`src/rtl/btn_pkg.sv`:
```
// Shared types and defaults for the push-button conditioning path.
// Imported by btn_debounce_ch and btn_conditioner.
package btn_pkg;

    typedef enum logic [1:0] {
        ZERO,
        WAIT1,
        ONE,
        WAIT0
    } db_state_t;

    localparam int SYNC_STAGES_DEF = 2;
    localparam int DB_TICKS_DEF    = 1_000_000;

    // Debounce counter width; a single tick still needs one bit.
    function automatic int cnt_width(input int ticks);
        return (ticks > 1) ? $clog2(ticks) : 1;
    endfunction

endpackage

```
`src/rtl/btn_debounce_ch.sv`:
```
// One button channel: synchroniser, debounce FSM, counter, registered outputs.
// Ports: clk, rst_n, btn_raw (async in), btn_level / btn_rise / btn_fall (out).
module btn_debounce_ch
    import btn_pkg::*;
#(
    parameter int SYNC_STAGES = SYNC_STAGES_DEF,
    parameter int DB_TICKS    = DB_TICKS_DEF
) (
    input  logic clk,
    input  logic rst_n,
    input  logic btn_raw,
    output logic btn_level,
    output logic btn_rise,
    output logic btn_fall
);

    localparam int CW = cnt_width(DB_TICKS);
    localparam logic [CW-1:0] CNT_LAST = CW'(DB_TICKS - 1);

    logic [SYNC_STAGES-1:0] sync_q, sync_d;
    db_state_t              state_q, state_d;
    logic [CW-1:0]          cnt_q, cnt_d;
    logic                   level_q, level_d;
    logic                   rise_q, rise_d;
    logic                   fall_q, fall_d;
    logic                   s;

    assign sync_d = {sync_q[SYNC_STAGES-2:0], btn_raw};
    assign s      = sync_q[SYNC_STAGES-1];

    // State register (plus synchroniser, counter and output flops)
    always_ff @(posedge clk or negedge rst_n) begin
        if (!rst_n) begin
            sync_q  <= '0;
            state_q <= ZERO;
            cnt_q   <= '0;
            level_q <= 1'b0;
            rise_q  <= 1'b0;
            fall_q  <= 1'b0;
        end else begin
            sync_q  <= sync_d;
            state_q <= state_d;
            cnt_q   <= cnt_d;
            level_q <= level_d;
            rise_q  <= rise_d;
            fall_q  <= fall_d;
        end
    end

    // Next-state logic. The counter only advances inside WAIT*,
    // and those states always exit at CNT_LAST, so it never wraps.
    always_comb begin
        state_d = state_q;
        cnt_d   = cnt_q;
        unique case (state_q)
            ZERO: begin
                if (s) begin
                    state_d = WAIT1;
                    cnt_d   = '0;
                end
            end
            WAIT1: begin
                if (!s) begin
                    state_d = ZERO;
                end else if (cnt_q == CNT_LAST) begin
                    state_d = ONE;
                end else begin
                    cnt_d = cnt_q + 1'b1;
                end
            end
            ONE: begin
                if (!s) begin
                    state_d = WAIT0;
                    cnt_d   = '0;
                end
            end
            WAIT0: begin
                if (s) begin
                    state_d = ONE;
                end else if (cnt_q == CNT_LAST) begin
                    state_d = ZERO;
                end else begin
                    cnt_d = cnt_q + 1'b1;
                end
            end
            default: begin
                state_d = ZERO;
                cnt_d   = '0;
            end
        endcase
    end

    // Outputs are decoded from the next state so the registered
    // level and pulse appear on the same edge the state changes.
    always_comb begin
        level_d = (state_d == ONE) || (state_d == WAIT0);
        rise_d  = (state_q == WAIT1) && (state_d == ONE);
        fall_d  = (state_q == WAIT0) && (state_d == ZERO);
    end

    assign btn_level = level_q;
    assign btn_rise  = rise_q;
    assign btn_fall  = fall_q;

endmodule

```
`src/rtl/btn_conditioner.sv`:
```
// Conditions N_BTN raw push-buttons into debounced levels and edge pulses.
// Ports: clk, rst_n, btn_raw[N_BTN] in; btn_level/btn_rise/btn_fall[N_BTN] out.
module btn_conditioner
    import btn_pkg::*;
#(
    parameter int N_BTN       = 3,
    parameter int SYNC_STAGES = SYNC_STAGES_DEF,
    parameter int DB_TICKS    = DB_TICKS_DEF
) (
    input  logic             clk,
    input  logic             rst_n,
    input  logic [N_BTN-1:0] btn_raw,
    output logic [N_BTN-1:0] btn_level,
    output logic [N_BTN-1:0] btn_rise,
    output logic [N_BTN-1:0] btn_fall
);

    for (genvar g = 0; g < N_BTN; g++) begin : g_ch
        btn_debounce_ch #(
            .SYNC_STAGES(SYNC_STAGES),
            .DB_TICKS   (DB_TICKS)
        ) u_ch (
            .clk      (clk),
            .rst_n    (rst_n),
            .btn_raw  (btn_raw[g]),
            .btn_level(btn_level[g]),
            .btn_rise (btn_rise[g]),
            .btn_fall (btn_fall[g])
        );
    end

endmodule

```
`config.mk`:
```
export PLATFORM = asap7
export DESIGN_NAME = btn_conditioner
export DESIGN_NICKNAME = d
export VERILOG_FILES = /design/src/rtl/btn_pkg.sv /design/src/rtl/btn_debounce_ch.sv /design/src/rtl/btn_conditioner.sv
export SDC_FILE = /design/constraint.sdc
export NUM_CORES = 1
export LEC_CHECK = 0
export BUFFER_PORTS_ARGS = -buffer_cell BUFx2_ASAP7_75t_R
export CORE_AREA = 2 2 14.6 14.8
export CORNER = TC
export DETAILED_ROUTE_END_ITERATION = 8
export DIE_AREA = 0 0 16.6 16.8
export GPL_TIMING_DRIVEN = 0
export SETUP_SLACK_MARGIN = 10.0
export SLEW_MARGIN = 10
export SYNTH_ARGS = -nofsm -noshare
export SYNTH_HDL_FRONTEND = slang
export SYNTH_HIERARCHICAL = 1
export SYNTH_MINIMUM_KEEP_SIZE = 0
export SYNTH_SLANG_ARGS = --single-unit
```
`constraint.sdc`:
```
# times in ps, capacitances in fF
create_clock -name clk -period 820 [get_ports clk]
set_input_delay 164 -clock clk [delete_from_list [all_inputs] [get_ports clk]]
set_output_delay 164 -clock clk [all_outputs]
set_load 2 [all_outputs]
```
[Word-level counts from Yosys, hierarchy flattened]
Cells that the tools add are included.
Operators by class
  $add $sub $neg: 3
  equality and inequality tests: 30
  multiplexer cells: 39
  reduce and logical (&&, ||, !) cells: 18
Operators with widths (count)
  $mux 20: 15
  $pmux 20 s4: 3
  $add 20x1->20 const B: 3
  $eq 20x20->1 const B: 3
  $mux 2: 18
  $eq 2x2->1 const B: 12
  $pmux 2 s4: 3
  $logic_not 2->1: 6
  $ne 2x1->1 const B: 6
  $ne 2x2->1 const B: 6
  $reduce_and 4->1: 3
  $eq 2x1->1 const B: 3
  $logic_and 1x1->1: 6
  $logic_or 1x1->1: 3
Word-level totals
  bits in registers: 81
  output and inout bits: 9
  word-level logic and storage cells: 108

[Depth between registers and ports, before layout]
Gate-level depths: netlist (run 1).
  depth in word-level cells: 6
  depth in mapped cells: 9
  mapped depth without buffers: 7

[Cells and area by module]
The synthesis (run 1) kept the hierarchy.
By module, submodules not included
  btn_debounce_ch: instances 3, cells an instance 151, area an instance 20.806 µm², seq. area each 9.856 µm²

[Worst setup path before layout (run 1)]
Ideal clock, no wire load.
  path kind: reg2reg
  start point: reg g_ch[0].u_ch.cnt_q[0]
  end point: reg g_ch[0].u_ch.cnt_q[19]
  data arrival time: 314.3 ps
  path slack: 487.1 ps
  stages on the path, launching flop included: 8
  path buffers: 1
  period minus slack after synthesis: 332.9 ps
  cell sequence: DFFASRHQNx1 OR5x1 BUFx3 OR4x1 OR2x2 OR5x1 AOI211x1 OR2x2
On the way
  cells in the longest elaborated chain, start to end: 4
  elaborated cells between the ends (all ways): 6
  those cells by class: add/sub: 1; eq/ne: 1; mux: 4
RTL lines
  from (decl): RTL line btn_debounce_ch.sv:22  | logic [CW-1:0] cnt_q, cnt_d;
  from (signal assigned): RTL line btn_debounce_ch.sv:43  | cnt_q <= cnt_d;
  $add 20x1->20 or $eq 20x20->1 (tied branches)
  $mux 20 (*): RTL line btn_debounce_ch.sv:65, btn_debounce_ch.sv:80
  $mux 20, on equally long branches: RTL line btn_debounce_ch.sv:78, btn_debounce_ch.sv:63
  $pmux 20 s4 (*): RTL line btn_debounce_ch.sv:55  | unique case (state_q)
Mark *: on every way between the ends. The rest lies on a longest branch, timed or not. The select of a mux whose other input is x is not followed.
A chain may end at the register's enable or synchronous reset.

[Worst setup path in the final report (run 1)]
Ends and elaborated chain as after synthesis.

==> results of run 1 <==
-- registers in the layout, summed over array words and instances, names as in the netlist --
name and flops:
g_ch.u_ch/btn_fall 3, g_ch.u_ch/btn_level 3, g_ch.u_ch/btn_rise 3, g_ch.u_ch/cnt_q 60
g_ch.u_ch/state_q 3, g_ch.u_ch/sync_q 6
-- layer usage --
metal  up-vias  routed length [um]  global-route usage, %
M1        1699                   -                      -
M2        2511                 467                   10.9
M3         159                 559                   9.92
M4          21                  64                   1.44
M5           0                  19                   1.36
M6           0                   0                      0
M7           -                   0                      0
-- stage by stage --
stage	setup WS (ps)	power (uW)	utilization (%)	hold slack, ps	area [um2]
after floorplan	487	103	-	46.6	65.7
after global placement	470	108	44.6	47.6	69.3
after detailed placement	468	110	45.0	48.1	70.0
after CTS	460	176	45.9	47.0	71.5
after global routing	450	182	45.9	47.8	71.5
final	459	174	45.9	46.6	71.5
-- logic make-up after synthesis --
group           Yosys count  share of synthesized area (%)
xor+xnor                  9                           2.31
buf+inv                  96                           7.64
flops                    78                           47.4
compound gates           78                           13.7
other cells               3                          0.210
simple gates            189                           28.7
-- power by group --
| group | total [uW] | switching (uW) | internal (uW) |
|---|---|---|---|
| Sequential | 82.3 | 7.91 | 74.4 |
| Combinational | 25.4 | 15.0 | 10.4 |
| Clock | 66.5 | 41.4 | 25.2 |
-- cell type report --
class	count	area share [%]
clock buffer	11	1.49
tie	78	4.77
tap	92	3.75
sequential	78	41.4
buffer	15	1.65
inverter	81	5.02
multi-input combinational	276	39.1
clock inverter	5	0.592
timing repair buffer	15	2.24
-- worst max-delay path by stage --
stage                                   endpoint  slack, ps
after floorplan           g_ch[0].u_ch/cnt_q[19]        487
after global placement    g_ch[0].u_ch/cnt_q[19]        470
after detailed placement  g_ch[0].u_ch/cnt_q[19]        468
after CTS                 g_ch[0].u_ch/cnt_q[19]        460
after global routing      g_ch[0].u_ch/cnt_q[19]        450
final                     g_ch[0].u_ch/cnt_q[19]        459
-- worst max-delay path: stages (launching register included) --
cell,delay [ps]
DFFASRHQNx1,88
OR5x1,54
BUFx3,25
OR4x1,41
OR2x2,35
OR5x1,59
AOI211x1,18
OR2x2,22
-- layout by cell type (no fill, tap or decap), types with 12 or more instances in the layout --
master       Yosys  layout
INVx1           78      78
DFFASRHQNx1     78      78
TIEHIx1          3      78
OR3x1           36      36
AND3x1          33      33
AO21x1          27      27
OR4x1           24      24
BUFx2            9      23
NOR2x1          21      21
AND2x2          15      15
AND5x1          15      15
NAND2x1         15      15
OA211x2         15      15
OR5x1           12      12
OAI21x1         12      12
OR2x2           12      12
==> flow_summary.json, run 1 <==
{
  "outcome": "complete, no violations",
  "yosysWarnings": 35,
  "grt_max_degree": 34,
  "fillCellCount": 830,
  "clock_skew_ps": 4.63,
  "finalSetupViolCount": 0,
  "fin_crit_sh_pct": 44.1,
  "wirelength_um": 1110,
  "power.leakage_uw": 0.0485,
  "dieArea_um2": 279,
  "viasPerCell": 6.74,
  "grt-ovfl-total": 0,
  "start_util_pct": 40.1,
  "avgSynthCellArea_um2": 0.138,
  "layout-drive-gt1-share_pct": 18.4,
  "drc_errors": 0,
  "r2r-end": "g_ch[0].u_ch/cnt_q[19]",
  "worstSetupStartpointType": "flip-flop",
  "rsz0062_at_grt": "no",
  "hold_end": "g_ch[1].u_ch/sync_q[1]",
  "rr_startpoint": "g_ch[0].u_ch/cnt_q[0]",
  "wl_per_cell_um": 1.71,
  "powerDensity_nw_per_um2": 2440,
  "yosys_register_bits": 78,
  "seq_area_um2": 29.6,
  "whs_path_depth": 1,
  "htree_levels": 3,
  "drtPass1Iterations": 3,
  "cts_buffers": 9,
  "cts_setup_buffers": 0,
  "synth_top_area_share_pct": 47.4,
  "ys_top_cells_by_area": "DFFASRHQNx1 (47%), INVx1 (5.5%), OR3x1 (5.0%)",
  "die_h_um": 16.8,
  "syn-cell-area_um2": 62.4,
  "grt.total_usage_pct": 4.87,
  "fin_setup_tns_ps": 0,
  "ir_drop_mv": 0.674,
  "timing.reg2reg.setup_slack_ps": 459,
  "clkSinkCount": 78,
  "multi_input_area_um2": 27.9,
  "cts_buffer_depth": 2,
  "slew_headroom_pct": 72.8,
  "via_count": 4390,
  "num_rows": 46,
  "path_class": "flip-flop to flip-flop",
  "setup.worst_path.start": "g_ch[0].u_ch/cnt_q[0]",
  "port_buffers": 13,
  "cts_tree": "done",
  "syn2layout_area_growth_pct": 14.5,
  "drv_slew": 0,
  "synthTopCellsByCount": "DFFASRHQNx1 (78), INVx1 (78), OR3x1 (36)",
  "final.min_clock_period_ps": 361,
  "drv_cap": 0,
  "grt_pass1_wl_um": 1840,
  "final_cells": 651,
  "core_um2": 156,
  "max_freq_mhz": 2770,
  "dp_hpwl_um": 782,
  "grt_pass1_vias": 4073,
  "die_w_um": 16.6,
  "fin_nets": 559,
  "hp-class": "flip-flop to flip-flop",
  "critical_path_required_ps": 868,
  "syn_inst": 453,
  "ys.flop_type": "DFFASRHQNx1",
  "cts_hold_buf": 0,
  "first_iter_violations": 121,
  "globalplace.congestion": 0.504,
  "clk_pin_slew_ps": 25,
  "reg2reg_depth": 7,
  "postRouteAntennaNets": 0,
  "cts-root-buf": "BUFx4",
  "path_max_fanout": 8,
  "hp-start": "g_ch[1].u_ch/sync_q[0]",
  "dp.cells": 635,
  "cts-resized-gates": 0,
  "worst_ep_arrival_time_ps": 410,
  "io_pins": 14,
  "async_flop_share_pct": 100,
  "yosysTopAreaCell": "DFFASRHQNx1",
  "insertion_delay_ps": 65,
  "finalHoldViolations": 0,
  "n_antenna_cell": 0,
  "ys_types": 26,
  "tightest_slew_ps": 87.0,
  "synth-seq-area-share_pct": 47.4,
  "worstSetupEndpointType": "flip-flop"
}
(Power assumes the default switching activity.)
==> run 2, diff against run 1 <==
clock period = 290 ps   (was 820 ps; I/O delays follow)
==> run 2 against run 1 <==
Cell area increased by 12%. The flow now finishes with violations (setup timing). Clock skew decreased by 0.16 ps. Largest power group unchanged. Sequential power increased to 2.7 times the previous value.
==> flow_summary.json, run 2 (synthesis results as in run 1) <==
{
  "powerDensity_nw_per_um2": 6820,
  "n_antenna_cell": 0,
  "cts_buffer_depth": 2,
  "rsz0062_at_grt": "yes",
  "wirelength_um": 1220,
  "syn2layout_area_growth_pct": 28.1,
  "m3_length_um": 613,
  "path_class": "flip-flop to flip-flop",
  "rr_startpoint": "g_ch[0].u_ch/cnt_q[0]",
  "slew_headroom_pct": 72.5,
  "layout-drive-gt1-share_pct": 29.2,
  "grt.total_usage_pct": 5.30,
  "clk_pin_slew_ps": 26,
  "setup_slack_ps": -39.2,
  "grt-ovfl-total": 0,
  "largest_register_ff_count": 60,
  "worst_ep_arrival_time_ps": 377,
  "port_buffers": 13,
  "finalSetupViolCount": 57,
  "violations": "setup timing",
  "drtPass1Iterations": 4,
  "max_freq_mhz": 3040,
  "tightest_slew_ps": 88.0,
  "start_util_pct": 40.1,
  "ir_drop_mv": 2.05,
  "fin_nets": 623,
  "globalplace.congestion": 0.532,
  "final_cells": 715,
  "wl_m2_um": 510,
  "clock_skew_ps": 4.47,
  "drv_slew": 0,
  "dpl_cell_area_um2": 70.7,
  "fin_util_pct": 51.4,
  "grt_pass1_wl_um": 1980,
  "crit_slowest_cell": "DFFASRHQNx1",
  "grt_pass1_vias": 4240,
  "final_cell_mix": "DFFASRHQNx1 (78), TIEHIx1 (78), INVx1 (75)",
  "insertion_delay_ps": 65,
  "clkSinkCount": 78,
  "dieArea_um2": 279,
  "io_pins": 14,
  "num_rows": 46,
  "drc_errors": 0,
  "stdcell_area_um2": 80.0,
  "critical_path_required_ps": 338,
  "power.leakage_uw": 0.0659,
  "via_count": 4759,
  "holdWs_ps": 4.31,
  "die_h_um": 16.8,
  "regMostFlops": "g_ch.u_ch/cnt_q",
  "die_w_um": 16.6,
  "path_max_fanout": 7,
  "grt_max_degree": 41,
  "path_cells": "OR5x1 -> BUFx3 -> OR4x1 -> OR2x2 -> OR4x1 -> NAND2x1 -> AND3x1",
  "outcome": "complete, but fails checks",
  "fin_crit_sh_pct": 114,
  "worstSetupStartpointType": "flip-flop",
  "cts_buffers": 9,
  "top_regs": "g_ch.u_ch/cnt_q: 60 flops, g_ch.u_ch/sync_q: 6 flops",
  "first_iter_violations": 120,
  "dp.cells": 635,
  "postRouteAntennaNets": 0,
  "worstSetupEndpointType": "flip-flop",
  "drv_cap": 0,
  "dp_hpwl_um": 783,
  "cts_tree": "done",
  "cts-root-buf": "BUFx4",
  "timing.reg2reg.setup_slack_ps": -39,
  "m4_length_um": 77,
  "r2r-end": "g_ch[0].u_ch/cnt_q[18]",
  "finalHoldViolations": 0,
  "final.min_clock_period_ps": 329,
  "wl_per_cell_um": 1.71,
  "core_um2": 156,
  "cpMostUsedCell": "OR4x1",
  "hp-class": "input pin to asynchronous set/reset pin",
  "crit_path_max_incr_delay_ps": 77,
  "reg2reg_depth": 7,
  "htree_levels": 3,
  "viasPerCell": 6.66
}
[run 2: what timing repair did]
action                                  CTS  global route
hold buffers                              3             0
endpoints found under the setup margin   67            70
resized for setup                        29            12
endpoints found under the hold margin     3             0
setup buffers                            46            15
pin swaps                                37            21
cloned                                    0             0
[run 2: worst max-delay path by stage]
stage               slack, ps                  start                endpoint  depth (start not counted)
finish                    -39  g_ch[0].u_ch/cnt_q[0]  g_ch[0].u_ch/cnt_q[18]                          7
floorplan                 -42  g_ch[0].u_ch/cnt_q[0]  g_ch[0].u_ch/cnt_q[19]                          7
CTS                       -58  g_ch[0].u_ch/cnt_q[0]  g_ch[0].u_ch/cnt_q[19]                          7
global placement          -56  g_ch[0].u_ch/cnt_q[0]  g_ch[0].u_ch/cnt_q[19]                          7
global route              -50  g_ch[0].u_ch/cnt_q[0]  g_ch[0].u_ch/cnt_q[19]                          7
detailed placement        -57  g_ch[2].u_ch/cnt_q[0]  g_ch[2].u_ch/cnt_q[19]                          7
[run 2: power by group]
group / switching [uW] / internal (uW) / total (uW) / leakage [uW]
clock network: 118 / 94.6 / 212 / 0.00214
logic: 59.4 / 51.2 / 111 / 0.0522
registers: 12.6 / 210 / 223 / 0.0115
[run 2: final cells by class]
| class | count | area [um2] |
|---|---|---|
| Buffer | 15 | 1.36 |
| Clock inverter | 4 | 0.335 |
| Multi-Input combinational cell | 276 | 29.1 |
| Tap cell | 92 | 2.68 |
| Timing Repair Buffer | 79 | 8.33 |
| Clock buffer | 12 | 1.40 |
| Sequential cell | 78 | 29.6 |
| Inverter | 81 | 3.79 |
| Fill cell | 807 | 75.6 |
| Tie cell | 78 | 3.41 |
[run 2: critical path, delay by kind of cell, from the launching register on]
| family | cells | cell delay [ps] |
|---|---|---|
| DFF | 1 | 77 |
| and+or+nand+nor | 6 | 210 |
| buffers and inverters | 1 | 25 |
[run 2: stage by stage]
| stage | setup WS, ps | power (uW) | setup TNS, ps |
|---|---|---|---|
| detailed placement | -57.3 | 314 | -1452 |
| global route | -49.9 | 565 | -1683 |
| finish | -39.2 | 546 | -1235 |
| floorplan | -42.1 | 295 | -683 |
| global placement | -56.3 | 309 | -1334 |
| CTS | -58.1 | 538 | -1424 |
[run 2: layer usage]
metal / part of all wire, % / global-route usage, %
M2: 42 / 12.4
M3: 50 / 10.5
M4: 6.3 / 1.05
M5: 1.9 / 1.72
M6: 0 / 0
M7: 0 / 0
